`config.mk`:
```
export PLATFORM = asap7
export DESIGN_NAME = control_sequencer
export DESIGN_NICKNAME = d
export VERILOG_FILES = /design/src/rtl/control_sequencer.sv
export SDC_FILE = /design/constraint.sdc
export NUM_CORES = 1
export LEC_CHECK = 0
export BUFFER_PORTS_ARGS = -buffer_cell BUFx3_ASAP7_75t_R
export CAP_MARGIN = 20
export CORE_ASPECT_RATIO = 2
export CORE_MARGIN = 1
export CORE_UTILIZATION = 55
export CORNER = BC
export DETAILED_ROUTE_END_ITERATION = 8
export PLACE_DENSITY = 0.88
export RECOVER_POWER = 100
export SYNTH_ARGS = -nofsm -noshare
export SYNTH_HDL_FRONTEND = slang
export SYNTH_SLANG_ARGS = --single-unit
```
`constraint.sdc`:
```
# times in ps, capacitances in fF
create_clock -name clock -period 340 [get_ports clock]
set_input_delay 34 -clock clock [delete_from_list [all_inputs] [get_ports clock]]
set_output_delay 34 -clock clock [all_outputs]
set_load 3 [all_outputs]
```
`src/rtl/control_sequencer.sv`:
```
`default_nettype none
// ============================================================================
// Module   : control_sequencer
// Purpose  : Hard-wired Moore control unit for the single-bus datapath.
//            Sequences fetch (T0, optional memory wait, T1, T2), decodes the
//            5-bit opcode held in ir[31:27] and steps through the execute
//            cycles of each instruction class. Every control output is a
//            flop loaded from the decode of the next state, so the datapath
//            sees glitch-free enables aligned to the state they belong to.
// Ports    : clock       - system clock, rising edge
//            clear       - synchronous active-high reset (state back to T0)
//            ir          - instruction register contents from the datapath
//            con_ff_bit  - branch condition from the datapath CON flip-flop
//            IRin..Outport_in       - register load enables
//            HIout..Cout            - bus source selects (one-hot or none)
//            Gra/Grb/Grc/Rin/Rout/BAout/CONin - register-field decode controls
//            Mem_read    - MDR loads from memory data when MDRin
//            mem_write   - one-cycle RAM write strobe (addr=MAR, data=MDR)
//            opcode      - ALU operation select
//            IncPC       - ALU PC+1 mode
//            run         - high unless halted
// Revision : 1.0 - initial release
// ============================================================================
module control_sequencer #(
  parameter int MEM_WAIT = 0
) (
  input  logic        clock,
  input  logic        clear,
  input  logic [31:0] ir,
  input  logic        con_ff_bit,
  output logic        IRin,
  output logic        PCin,
  output logic        RYin,
  output logic        RZin,
  output logic        MARin,
  output logic        MDRin,
  output logic        HIin,
  output logic        LOin,
  output logic        Outport_in,
  output logic        HIout,
  output logic        LOout,
  output logic        Zhi_out,
  output logic        Zlo_out,
  output logic        PCout,
  output logic        MDRout,
  output logic        Inport_out,
  output logic        Cout,
  output logic        Gra,
  output logic        Grb,
  output logic        Grc,
  output logic        Rin,
  output logic        Rout,
  output logic        BAout,
  output logic        CONin,
  output logic        Mem_read,
  output logic        mem_write,
  output logic [4:0]  opcode,
  output logic        IncPC,
  output logic        run
);

  // S_CLR is the "T0 pending" state entered by clear: outputs are all zero
  // (run=1) for that cycle and the T0 fetch step follows unconditionally.
  typedef enum logic [3:0] {
    S_CLR   = 4'd0,
    S_T0    = 4'd1,
    S_FWAIT = 4'd2,
    S_T1    = 4'd3,
    S_T2    = 4'd4,
    S_T3    = 4'd5,
    S_T4    = 4'd6,
    S_T5    = 4'd7,
    S_XWAIT = 4'd8,
    S_T6    = 4'd9,
    S_T7    = 4'd10,
    S_HALT  = 4'd11
  } state_e;

  typedef enum logic [3:0] {
    CL_LD   = 4'd0,
    CL_LDI  = 4'd1,
    CL_ST   = 4'd2,
    CL_ALU  = 4'd3,
    CL_IMM  = 4'd4,
    CL_MD   = 4'd5,
    CL_NEG  = 4'd6,
    CL_BR   = 4'd7,
    CL_JR   = 4'd8,
    CL_IN   = 4'd9,
    CL_OUT  = 4'd10,
    CL_MFHI = 4'd11,
    CL_MFLO = 4'd12,
    CL_NOP  = 4'd13,
    CL_HALT = 4'd14
  } op_class_e;

  // Control word layout: bit 0..25 single-bit controls, 30:26 opcode,
  // 31 IncPC, 32 run.
  localparam int c_opc_lsb = 26;
  localparam logic [32:0] c_irin     = 33'd1 << 0;
  localparam logic [32:0] c_pcin     = 33'd1 << 1;
  localparam logic [32:0] c_ryin     = 33'd1 << 2;
  localparam logic [32:0] c_rzin     = 33'd1 << 3;
  localparam logic [32:0] c_marin    = 33'd1 << 4;
  localparam logic [32:0] c_mdrin    = 33'd1 << 5;
  localparam logic [32:0] c_hiin     = 33'd1 << 6;
  localparam logic [32:0] c_loin     = 33'd1 << 7;
  localparam logic [32:0] c_outin    = 33'd1 << 8;
  localparam logic [32:0] c_hiout    = 33'd1 << 9;
  localparam logic [32:0] c_loout    = 33'd1 << 10;
  localparam logic [32:0] c_zhiout   = 33'd1 << 11;
  localparam logic [32:0] c_zloout   = 33'd1 << 12;
  localparam logic [32:0] c_pcout    = 33'd1 << 13;
  localparam logic [32:0] c_mdrout   = 33'd1 << 14;
  localparam logic [32:0] c_inout    = 33'd1 << 15;
  localparam logic [32:0] c_cout     = 33'd1 << 16;
  localparam logic [32:0] c_gra      = 33'd1 << 17;
  localparam logic [32:0] c_grb      = 33'd1 << 18;
  localparam logic [32:0] c_grc      = 33'd1 << 19;
  localparam logic [32:0] c_rin      = 33'd1 << 20;
  localparam logic [32:0] c_rout     = 33'd1 << 21;
  localparam logic [32:0] c_baout    = 33'd1 << 22;
  localparam logic [32:0] c_conin    = 33'd1 << 23;
  localparam logic [32:0] c_memrd    = 33'd1 << 24;
  localparam logic [32:0] c_memwr    = 33'd1 << 25;
  localparam logic [32:0] c_incpc    = 33'd1 << 31;
  localparam logic [32:0] c_run      = 33'd1 << 32;
  localparam logic [4:0]  c_op_add   = 5'b00011;

  localparam int CNT_W = (MEM_WAIT > 1) ? $clog2(MEM_WAIT) : 1;
  // Counter is loaded with MEM_WAIT-1 on entry and the wait state is left
  // when it reads zero, giving exactly MEM_WAIT idle cycles.
  localparam logic [CNT_W-1:0] c_wait_reload =
    CNT_W'((MEM_WAIT > 0) ? MEM_WAIT - 1 : 0);

  state_e           state_q, state_d;
  logic [4:0]       op_q, op_d;
  logic [CNT_W-1:0] cnt_q, cnt_d;
  logic [32:0]      ctl_q, ctl_d;
  op_class_e        op_cls;

  // Only the opcode field of the instruction matters to the sequencer.
  logic unused_ir_bits;
  assign unused_ir_bits = ^ir[26:0];

  function automatic op_class_e classify(input logic [4:0] op);
    op_class_e cls;
    cls = CL_NOP;
    case (op)
      5'd0:  cls = CL_LD;
      5'd1:  cls = CL_LDI;
      5'd2:  cls = CL_ST;
      5'd3, 5'd4, 5'd5, 5'd6, 5'd7, 5'd8, 5'd9, 5'd10, 5'd11:
             cls = CL_ALU;
      5'd12, 5'd13, 5'd14:
             cls = CL_IMM;
      5'd15, 5'd16:
             cls = CL_MD;
      5'd17, 5'd18:
             cls = CL_NEG;
      5'd19: cls = CL_BR;
      5'd20: cls = CL_JR;
      5'd22: cls = CL_IN;
      5'd23: cls = CL_OUT;
      5'd24: cls = CL_MFHI;
      5'd25: cls = CL_MFLO;
      5'd27: cls = CL_HALT;
      default: cls = CL_NOP;  // nop, jal and the unused 111xx codes
    endcase
    return cls;
  endfunction

  // --------------------------------------------------------------------------
  // Next-state logic
  // --------------------------------------------------------------------------
  always_comb begin
    state_d = state_q;
    cnt_d   = cnt_q;
    op_d    = op_q;
    // The IR is valid at the end of T2; capture its opcode there so the
    // execute sequence is immune to later changes on the ir input.
    if (state_q == S_T2) begin
      op_d = ir[31:27];
    end
    op_cls = classify(op_d);

    case (state_q)
      S_CLR: state_d = S_T0;
      S_T0: begin
        if (MEM_WAIT > 0) begin
          state_d = S_FWAIT;
          cnt_d   = c_wait_reload;
        end else begin
          state_d = S_T1;
        end
      end
      S_FWAIT: begin
        if (cnt_q == '0) begin
          state_d = S_T1;
        end else begin
          cnt_d = cnt_q - CNT_W'(1);
        end
      end
      S_T1: state_d = S_T2;
      S_T2: state_d = (op_cls == CL_HALT) ? S_HALT : S_T3;
      S_T3: begin
        case (op_cls)
          CL_JR, CL_IN, CL_OUT, CL_MFHI, CL_MFLO, CL_NOP: state_d = S_T0;
          default: state_d = S_T4;
        endcase
      end
      S_T4: state_d = (op_cls == CL_NEG) ? S_T0 : S_T5;
      S_T5: begin
        case (op_cls)
          CL_LD, CL_ST: begin
            if (MEM_WAIT > 0) begin
              state_d = S_XWAIT;
              cnt_d   = c_wait_reload;
            end else begin
              state_d = S_T6;
            end
          end
          CL_MD:   state_d = S_T6;
          // Untaken branch ends here; PC keeps the already incremented value.
          CL_BR:   state_d = con_ff_bit ? S_T6 : S_T0;
          default: state_d = S_T0;
        endcase
      end
      S_XWAIT: begin
        if (cnt_q == '0) begin
          state_d = S_T6;
        end else begin
          cnt_d = cnt_q - CNT_W'(1);
        end
      end
      S_T6: state_d = ((op_cls == CL_LD) || (op_cls == CL_ST)) ? S_T7 : S_T0;
      S_T7: state_d = S_T0;
      S_HALT: state_d = S_HALT;
      default: state_d = S_CLR;
    endcase
  end

  // --------------------------------------------------------------------------
  // Output decode of the next state (registered below)
  // --------------------------------------------------------------------------
  always_comb begin
    ctl_d = c_run;
    if ((state_d inside {S_T3, S_T4, S_T5, S_XWAIT, S_T6, S_T7}) &&
        (op_cls != CL_NOP)) begin
      ctl_d[c_opc_lsb +: 5] = op_d;
    end

    case (state_d)
      S_T0: ctl_d = ctl_d | c_pcout | c_marin | c_incpc | c_rzin;
      S_T1: ctl_d = ctl_d | c_zloout | c_pcin | c_memrd | c_mdrin;
      S_T2: ctl_d = ctl_d | c_mdrout | c_irin;
      S_T3: begin
        case (op_cls)
          CL_ALU, CL_IMM:        ctl_d = ctl_d | c_grb | c_rout | c_ryin;
          CL_NEG:                ctl_d = ctl_d | c_grb | c_rout | c_rzin;
          CL_MD:                 ctl_d = ctl_d | c_gra | c_rout | c_ryin;
          // BAout lets R0 read as zero for the base of the effective address.
          CL_LD, CL_LDI, CL_ST:  ctl_d = ctl_d | c_grb | c_rout | c_baout | c_ryin;
          CL_BR:                 ctl_d = ctl_d | c_gra | c_rout | c_conin;
          CL_JR:                 ctl_d = ctl_d | c_gra | c_rout | c_pcin;
          CL_IN:                 ctl_d = ctl_d | c_inout | c_gra | c_rin;
          CL_OUT:                ctl_d = ctl_d | c_gra | c_rout | c_outin;
          CL_MFHI:               ctl_d = ctl_d | c_hiout | c_gra | c_rin;
          CL_MFLO:               ctl_d = ctl_d | c_loout | c_gra | c_rin;
          default: ;
        endcase
      end
      S_T4: begin
        case (op_cls)
          CL_ALU: ctl_d = ctl_d | c_grc | c_rout | c_rzin;
          CL_IMM: ctl_d = ctl_d | c_cout | c_rzin;
          CL_NEG: ctl_d = ctl_d | c_zloout | c_gra | c_rin;
          CL_MD:  ctl_d = ctl_d | c_grb | c_rout | c_rzin;
          CL_LD, CL_LDI, CL_ST: begin
            // Effective address = base + C, so the ALU is forced to add.
            ctl_d = ctl_d | c_cout | c_rzin;
            ctl_d[c_opc_lsb +: 5] = c_op_add;
          end
          CL_BR:  ctl_d = ctl_d | c_pcout | c_ryin;
          default: ;
        endcase
      end
      S_T5: begin
        case (op_cls)
          CL_ALU, CL_IMM, CL_LDI: ctl_d = ctl_d | c_zloout | c_gra | c_rin;
          CL_MD:                  ctl_d = ctl_d | c_zloout | c_loin;
          CL_LD, CL_ST:           ctl_d = ctl_d | c_zloout | c_marin;
          CL_BR: begin
            // Branch target = PC + C.
            ctl_d = ctl_d | c_cout | c_rzin;
            ctl_d[c_opc_lsb +: 5] = c_op_add;
          end
          default: ;
        endcase
      end
      S_T6: begin
        case (op_cls)
          CL_MD: ctl_d = ctl_d | c_zhiout | c_hiin;
          CL_LD: ctl_d = ctl_d | c_memrd | c_mdrin;
          // Store data enters MDR from the bus, not from memory.
          CL_ST: ctl_d = ctl_d | c_gra | c_rout | c_mdrin;
          CL_BR: ctl_d = ctl_d | c_zloout | c_pcin;
          default: ;
        endcase
      end
      S_T7: begin
        case (op_cls)
          CL_LD: ctl_d = ctl_d | c_mdrout | c_gra | c_rin;
          CL_ST: ctl_d = ctl_d | c_memwr;
          default: ;
        endcase
      end
      S_HALT: ctl_d = '0;
      default: ;
    endcase
  end

  // --------------------------------------------------------------------------
  // State and output registers
  // --------------------------------------------------------------------------
  always_ff @(posedge clock) begin
    if (clear) begin
      state_q <= S_CLR;
      op_q    <= '0;
      cnt_q   <= '0;
      ctl_q   <= c_run;
    end else begin
      state_q <= state_d;
      op_q    <= op_d;
      cnt_q   <= cnt_d;
      ctl_q   <= ctl_d;
    end
  end

  assign IRin       = ctl_q[0];
  assign PCin       = ctl_q[1];
  assign RYin       = ctl_q[2];
  assign RZin       = ctl_q[3];
  assign MARin      = ctl_q[4];
  assign MDRin      = ctl_q[5];
  assign HIin       = ctl_q[6];
  assign LOin       = ctl_q[7];
  assign Outport_in = ctl_q[8];
  assign HIout      = ctl_q[9];
  assign LOout      = ctl_q[10];
  assign Zhi_out    = ctl_q[11];
  assign Zlo_out    = ctl_q[12];
  assign PCout      = ctl_q[13];
  assign MDRout     = ctl_q[14];
  assign Inport_out = ctl_q[15];
  assign Cout       = ctl_q[16];
  assign Gra        = ctl_q[17];
  assign Grb        = ctl_q[18];
  assign Grc        = ctl_q[19];
  assign Rin        = ctl_q[20];
  assign Rout       = ctl_q[21];
  assign BAout      = ctl_q[22];
  assign CONin      = ctl_q[23];
  assign Mem_read   = ctl_q[24];
  assign mem_write  = ctl_q[25];
  assign opcode     = ctl_q[30:26];
  assign IncPC      = ctl_q[31];
  assign run        = ctl_q[32];

endmodule
`default_nettype wire

```
== After elaboration in Yosys (flattened, before gate mapping) ==
Memory sizes are Yosys's and may differ from the RTL's.
Index checks and enable logic that the tools add are counted.
W data, S select, Z words.

* $add $sub $neg: 1
* $mul: 0
* Div/mod/pow operators: 0
* Order comparisons: 0
* Eq/ne operators: 36
* Shift operators: 0
* Multiplexer cells: 18
* Bitwise logic cells: 0
* Reduce and logical (&&, ||, !) cells: 13

{| class="wikitable"
|+ Operators with widths
! cell !! number
|-
| $pmux W33 S9 || 1
|-
| $pmux W24 S10 || 1
|-
| $pmux W31 S6 || 1
|-
| $pmux W31 S4 || 1
|-
| $pmux W25 S4 || 1
|-
| $eq A4 B4 Y1 const B || 15
|-
| $pmux W26 S2 || 1
|-
| $eq A4 B3 Y1 const B || 12
|-
| $pmux W4 S11 || 1
|-
| $eq A4 B2 Y1 const B || 5
|-
| $mux W4 || 5
|-
| $eq A4 B1 Y1 const B || 3
|-
| $mux W5 || 2
|-
| $reduce_or A3 Y1 || 3
|-
| $logic_not A4 Y1 || 2
|-
| $pmux W4 S2 || 1
|-
| $reduce_or A2 Y1 || 4
|-
| $mux W3 || 2
|-
| $reduce_bool A6 Y1 || 1
|-
| $reduce_or A6 Y1 || 1
|-
| $ne A4 B4 Y1 const B || 1
|-
| $logic_and A1 B1 Y1 || 1
|-
| $logic_or A1 B1 Y1 || 1
|-
| $mux W1 || 1
|-
| $sub A1 B1 Y1 const B || 1
|}

* Bits in registers: 43
* Latch bits: 0
* Bits in writable memories: 0
* ROM bits: 128
* Memories: 1

{| class="wikitable"
|+ Memories
! memory !! words !! width !! read ports !! clocked after Yosys merged registers in !! write ports !! line !! text
|-
| (name not given) || 32 || 4 || 1 || 0 || 0 || 149 || <nowiki>case (op)</nowiki>
|}

== Depth between registers and ports, before layout ==
Gate-level depths: netlist (run 1).
An unclocked memory read counts as a cell.

* Depth in word-level cells: 13
* Gate-level depth with buffers: 13
* Mapped depth without buffers: 9

== Least setup slack after synthesis (run 1) ==
OpenSTA, ideal clock, no wires.

* Path type: register to register
* From: reg state_q[1]
* To: reg ctl_q[26]
* Data arrival time: 301.9 ps
* Required time: 333.0 ps
* Slack: 31.0 ps
* Cell stages (with the launch flop): 14
* Buffers on the path: 4
* Period minus slack after synthesis: 309.0 ps
* Cells stage by stage: DFFHQNx1 BUFx6f NAND2x2 OR3x1 BUFx6f AO21x1 BUFx6f AO32x1 AO222x2 BUFx6f OR5x1 OA211x2 AO32x1 AO21x2

* Cells in the longest elaborated chain, start to end: 13
* Elaborated cells between the ends (all ways): 61
* Classes of those cells: 36 x eq/ne; 13 x mux; 11 x reduce/logical; 1 x memory

{| class="wikitable"
|+ RTL lines
! what !! line !! text
|-
| from (decl) || 136 || <nowiki>state_e state_q, state_d;</nowiki>
|-
| from (signal assigned) || 333 || <nowiki>state_q <= state_d;</nowiki>
|-
| $eq A4 B3 Y1 || 182, 187 ||
|-
| $mux W5 || 182 || <nowiki>if (state_q == S_T2) begin</nowiki>
|-
| $mem_v2 Z32 W4 || -- ||
|-
| $eq A4 B2 Y1, or another cell as far along || -- ||
|-
| $reduce_or A3 Y1 (no line), or another cell as far along || -- ||
|-
| $pmux W4 S2, or another cell as far along || 214 || <nowiki>case (op_cls)</nowiki>
|-
| $pmux W4 S11 || 187 || <nowiki>case (state_q)</nowiki>
|-
| $eq A4 B3 Y1, or another cell as far along || 248, 253 ||
|-
| $reduce_bool A6 Y1 || 248 || <nowiki>if ((state_d inside {S_T3, S_T4, S_T5, S_XWAIT, S_T6, S_T7}) &&</nowiki>
|-
| $logic_and A1 B1 Y1 || 248 ||
|-
| $mux W5 || 248 ||
|-
| $pmux W31 S6 / $pmux W31 S4 (equally long branches) || 274, 289 ||
|-
| $pmux W33 S9 (*) || 253 || <nowiki>case (state_d)</nowiki>
|-
| to (signal assigned) || 331 || <nowiki>ctl_q <= c_run;</nowiki>
|-
| to (signal assigned) || 336 || <nowiki>ctl_q <= ctl_d;</nowiki>
|-
| to (decl) || 139 || <nowiki>logic [32:0] ctl_q, ctl_d;</nowiki>
|}

Mark *: on every way between the ends. The rest lies on a longest branch, timed or not.
A chain may end at the register's enable or synchronous reset.

== Worst setup path in the final report (run 1) ==
* From: reg state_q[0]
* To: reg ctl_q[26]

The elaborated chain is that of the path after synthesis.

==> results.cfg, run 1 <==
[critical_path]
crit_end = ctl_q[26]
criticalPathCategory = reg2reg
worstPathRequired_ps = 381
cp-startpoint = state_q[0]
crit_path_start_kind = flop
reg2reg_slack_ps = 10
critPathCaptureType = flop
cp_max_fo = 10
reg2reg_depth = 9
arrival_ps = 371
r2r_start = state_q[0]
r2r_end = ctl_q[26]

[clocking]
clk_latency_ps = 44
numCtsBuffers = 5
cts_htree_levels = 2
clock_sinks = 41
path_clk_slew_ps = 20
cts_buffer_depth = 2
cts_tree = done
post_cts_resized = 0
cts_root_buffer = BUFx4

[cells_and_area]
final_area_sq_um = 42.1
final_nets = 380
multiInputGateArea_sq_um = 20.8
n_antenna_cell = 0
syn_to_final_growth_pct = 14.6
fillers = 376
seqCellArea_sq_um = 12.0
drive_gt1_share_pct = 42.5
final_cells = 430

[sta]
slew_headroom_pct = 73.1
clock_skew_ps = 4.06
setup_tns_ps = 0
setup_violations = 0
period_needed_ps = 330
worstMarginPinSlew_ps = 86.2
fmax_mhz = 3030
rsz0062_at_grt = no
drv_slew = 0
hold_violations = 0
fin_crit_sh_pct = 97.0

[yosys]
seq_area_frac_synth_pct = 32.5
synthArstFlopShare_pct = 0
yosys_warnings = 1
synth-seq-cells = 41
synthDistinctLibCells = 42
synth_ff_type = DFFHQNx1
yosysTopAreaCell = DFFHQNx1
synth.cell_area_sq_um = 36.8
netlist_top_cells_area = DFFHQNx1 (33%), AND2x2 (7.1%), INVx1 (6.1%), OA21x2 (4.7%), AO21x1 (4.5%)
synth_top_area_share_pct = 32.5
syn_nets = 336
syn_inst = 301
syn_area_per_cell_sq_um = 0.122

[power_and_ir_drop]
p_seq_share_pct = 31.4
combinationalPowerShare_pct = 55.6
swShare_pct = 41.1
p_leak_nw = 28.7
peakVddDrop_v = 0.00982
pwr-share-clk_pct = 13.0
power_density_mw_per_mm2 = 19100
totalPowerFinal_mw = 0.805
internal_power_mw = 0.474
p_sw_mw = 0.331

[drt]
drt_first_pass_iters = 3
drc = 0
routed_via_density = 6.75
vias = 2902
drtIter0Drc = 85
ant_nets = 0
routed_wl_um = 739
wl_per_cell_um = 1.72

[floorplanning]
start_util_pct = 56.6
die_h_um = 13.6
io_pins = 68
rows = 42
die_w_um = 7.78
core_sq_um = 64.9
dieArea_sq_um = 105

[placed_design]
dp_hpwl_um = 610
dp_cells = 421
routabilityCongestion = 0.567
placed_cell_area_sq_um = 42.0
io_buffers = 40

[run]
cap_violations = 0

[global_route]
grt_pass1_vias = 2617
grt_usage_pct = 8.79
grt_max_degree = 20
gr-total-overflow = 0
grt_pass1_wl_mm = 1.16

[outcome]
status = finished clean

[hold_path]
min_path_type = in2reg
-- critical path, cell delays in order, from the launching register on --
cell and delay [ps]:
DFFHQNx1 62, AND2x2 29, AND3x1 44, OAI21x1 18, AO32x1 29, AO222x2 35
OR5x1 29, OA211x2 32, AO32x1 28, AO21x2 18
-- cells in the final DEF, fill, tap and decap left out, drive strengths merged, types with 6 or more instances in the layout --
cell     n
AND2    32
AND3    16
AND4    13
AO21    21
AO32    10
BUF     58
DFFHQN  41
INV     53
NAND2   10
NOR2     9
OA21    17
OA211    6
OAI21    6
OR2      7
OR3      8
-- power by group through the flow --
stage                     Sequential (mW)  Clock, mW  Combinational (mW)
after floorplan                     0.253          0               0.395
after global placement              0.261          0               0.453
after detailed placement            0.262          0               0.457
after CTS                           0.254      0.106               0.458
after global routing                0.254      0.111               0.459
final                               0.253      0.104               0.448
-- cells in the mapped netlist (2+ instances only) --
| library cell | n |
|---|---|
| AND5x1 | 2 |
| AO221x1 | 5 |
| OAI21x1 | 6 |
| DFFHQNx1 | 41 |
| OA21x2 | 17 |
| AND4x2 | 5 |
| AO31x2 | 2 |
| AO21x2 | 2 |
| OR3x1 | 6 |
| AO222x2 | 2 |
| OR5x1 | 5 |
| OR4x1 | 2 |
| NOR2x1 | 9 |
| OA211x2 | 6 |
| OR3x2 | 2 |
| XNOR2x2 | 3 |
| OR2x2 | 3 |
| AO21x1 | 19 |
| AND2x2 | 30 |
| BUFx2 | 4 |
| AOI221x1 | 2 |
| INVx1 | 51 |
| AOI21x1 | 5 |
| OR2x4 | 4 |
| NOR3x1 | 2 |
| AND3x1 | 16 |
| AO32x1 | 10 |
| BUFx3 | 2 |
| AND4x1 | 8 |
| OR4x2 | 3 |
| BUFx6f | 7 |
| OA31x2 | 2 |
| NAND2x1 | 9 |
-- state kept, by name (all words and copies together) (netlist names) --
| name | count |
|---|---|
| ctl_q | 32 |
| op_q | 5 |
| state_q | 4 |
-- worst min-delay path by stage --
stage | startpoint | end | slack, ps | cells past startpoint
2_1_floorplan | clear | state_q[0] | 30 | 1
3_3_place_gp | clear | state_q[0] | 46 | 2
3_5_place_dp | clear | state_q[0] | 46 | 2
4_1_cts | clear | state_q[0] | 10 | 3
5_1_grt | clear | state_q[0] | 11 | 3
6_report | clear | state_q[0] | 10 | 3
-- metrics by stage --
step | hold slack (ps) | utilization, % | worst slack [ps]
global route | 10.7 | 64.9 | 8.75
floorplan | 30.4 | - | 31.0
global placement | 46.4 | 64.6 | 17.2
CTS | 9.93 | 65.9 | 16.1
detailed placement | 46.0 | 64.6 | 15.2
finish | 9.94 | 64.9 | 10.2
-- cells by family (layout without fill, tap and decap cells) --
logic type,count (synthesis),in the layout,share of synthesized area [%]
xor+xnor,4,4,1.75
simple gates,109,109,28.9
compound gates,81,81,26.1
flops,41,41,32.5
buf+inv,66,111,10.7
-- metal layers --
metal | wire length [um] | vias up | GRT usage [%]
M3 | 462 | 211 | 23.0
M4 | 56 | 39 | 2.29
M1 | - | 1145 | -
M7 | 0 | - | 0
M2 | 189 | 1507 | 12.9
M6 | 0 | 0 | 0
M5 | 31 | 0 | 3.42
-- final cells by class --
class	count	share of cell area, %
inverters	51	5.29
clock buffers	6	1.38
clock inverters	2	0.415
well taps	84	5.81
flip-flops and latches	41	28.4
repair buffers	52	9.41
multi-input cells	194	49.3
-- what timing repair did --
item / 4_1_cts / 5_1_grt
setup buffers: 0 / 0
hold endpoints to repair: 1 / 0
hold buffers: 1 / 0
(Power assumes the default switching activity.)
==> run 2, diff against run 1 <==
--- a/config.mk
+++ b/config.mk
@@ -7,9 +7,11 @@
 export LEC_CHECK = 0
 export BUFFER_PORTS_ARGS = -buffer_cell BUFx3_ASAP7_75t_R
 export CAP_MARGIN = 20
+export CELL_PAD_IN_SITES_DETAIL_PLACEMENT = 0
+export CELL_PAD_IN_SITES_GLOBAL_PLACEMENT = 1
 export CORE_ASPECT_RATIO = 2
 export CORE_MARGIN = 1
-export CORE_UTILIZATION = 55
+export CORE_UTILIZATION = 42
 export CORNER = BC
 export DETAILED_ROUTE_END_ITERATION = 8
 export PLACE_DENSITY = 0.88
==> run 2 against run 1 <==
Effect of this change: sequential share of layout area is 0.44 points lower; largest cell class unchanged; worst setup slack better by 2.7 ps; sequential cell count stayed put; count of clock-buffer cells in the layout stayed put.
==> results.cfg, run 2 (synthesis gave the netlist of run 1 again) <==
[floorplanning]
dieArea_sq_um = 131
die_h_um = 15.2
die_w_um = 8.61
rows = 48
io_pins = 68
start_util_pct = 43.0
core_sq_um = 85.4

[clocking]
clock_sinks = 41
cts_buffer_depth = 2
path_clk_slew_ps = 20
post_cts_resized = 0
cts_tree = done
cts_htree_levels = 2
clk_latency_ps = 43
numCtsBuffers = 5
cts_root_buffer = BUFx4

[outcome]
status = finished clean

[placed_design]
dp_hpwl_um = 655
io_buffers = 40
routabilityCongestion = 0.566
dp_cells = 436

[cells_and_area]
top_register = ctl_q
drive_gt1_share_pct = 42.1
final_nets = 383
layout.cells.most_common = INVx1
final_cells = 445
n_antenna_cell = 0
seqCellArea_sq_um = 12.0
syn_to_final_growth_pct = 16.4
fillers = 512
largest_registers = ctl_q: 32 flops, op_q: 5 flops, state_q: 4 flops
multiInputGateArea_sq_um = 20.7
layout_common_cells = INVx1 (51), DFFHQNx1 (41), BUFx2 (40)
largest_reg_flops = 32

[sta]
fmax_mhz = 3060
rsz0062_at_grt = no
period_needed_ps = 327
fin_crit_sh_pct = 96.2
worstMarginPinSlew_ps = 85.5
clock_skew_ps = 3.44
setup_violations = 0
slew_headroom_pct = 73.3
drv_slew = 0
hold_violations = 0
setup_tns_ps = 0

[critical_path]
criticalPathCategory = reg2reg
crit_path_start_kind = flop
worstPathRequired_ps = 380
critPathCaptureType = flop
arrival_ps = 368
cp_max_fo = 9
reg2reg_slack_ps = 13

[drt]
drtIter0Drc = 103
drc = 0
routed_via_density = 6.22
wl_per_cell_um = 1.77
ant_nets = 0
vias = 2766
routed_wl_um = 789
drt_first_pass_iters = 2

[power_and_ir_drop]
pwr-share-clk_pct = 14.6
peakVddDrop_v = 0.00323
p_leak_nw = 29.0
swShare_pct = 40.1
power_density_mw_per_mm2 = 19100
p_sw_mw = 0.329
p_seq_share_pct = 30.4
internal_power_mw = 0.491
combinationalPowerShare_pct = 55.0

[run]
cap_violations = 0

[global_route]
grt_usage_pct = 7.42
grt_pass1_wl_mm = 1.22
grt_pass1_vias = 2611
gr-total-overflow = 0
grt_max_degree = 20

[hold_path]
min_path_type = in2reg
==> run 2: final timing paths <==
check             start         end  depth (start not counted)
max reg2reg  state_q[1]   ctl_q[20]                         10
min reg2reg  state_q[1]    ctl_q[0]                          3
max          state_q[1]   ctl_q[20]                         10
min               clear  state_q[0]                          3
==> run 2: critical path, cell delays in order, from the launching register on <==
cell and delay (ps):
DFFHQNx1 48, NAND2x1 26, OR3x1 43, AO21x1 31, BUFx3 21, OA211x2 24, AO221x1 38, AND2x2 26
AO32x1 23, AO21x1 18, AO221x1 22
==> run 2: layer usage <==
| metal | up-vias | GRT usage, % | wire, um |
|---|---|---|---|
| M1 | 1151 | - | - |
| M2 | 1459 | 10.2 | 231 |
| M3 | 125 | 20.1 | 491 |
| M4 | 31 | 1.63 | 32 |
| M5 | 0 | 3.30 | 34 |
| M6 | 0 | 0 | 0 |
| M7 | - | 0 | 0 |
==> run 2: what timing repair did <==
action / 4_1_cts / 5_1_grt
hold endpoints to repair: 1 / 0
setup endpoints to repair: 0 / 0
hold buffers: 1 / 0
setup buffers: 0 / 0
==> run 2: per-stage QoR <==
step	hold WS (ps)	total power, mW	instance area, sq um	setup slack, ps	util [%]
2_1_floorplan	30.4	0.648	36.8	31.0	-
3_3_place_gp	47.0	0.720	42.6	19.0	49.9
3_5_place_dp	47.3	0.723	42.6	17.6	49.9
4_1_cts	11.4	0.838	43.5	20.6	51.0
5_1_grt	11.0	0.844	42.8	7.10	50.1
6_report	12.1	0.819	42.8	12.8	50.1
==> run 2: power groups by stage <==
stage	sequential [mW]	clock, mW	combinational (mW)
finish	0.249	0.120	0.450
global route	0.251	0.128	0.466
CTS	0.251	0.122	0.465
detailed placement	0.259	0	0.464
global placement	0.258	0	0.462
floorplan	0.253	0	0.395
==> run 2: cell type report <==
class / count / area share, %
timing repair buffer: 55 / 9.88
clock buffer: 6 / 1.74
clock inverter: 2 / 0.341
multi-input combinational: 194 / 48.3
inverter: 51 / 5.21
sequential: 41 / 27.9
tap: 96 / 6.54
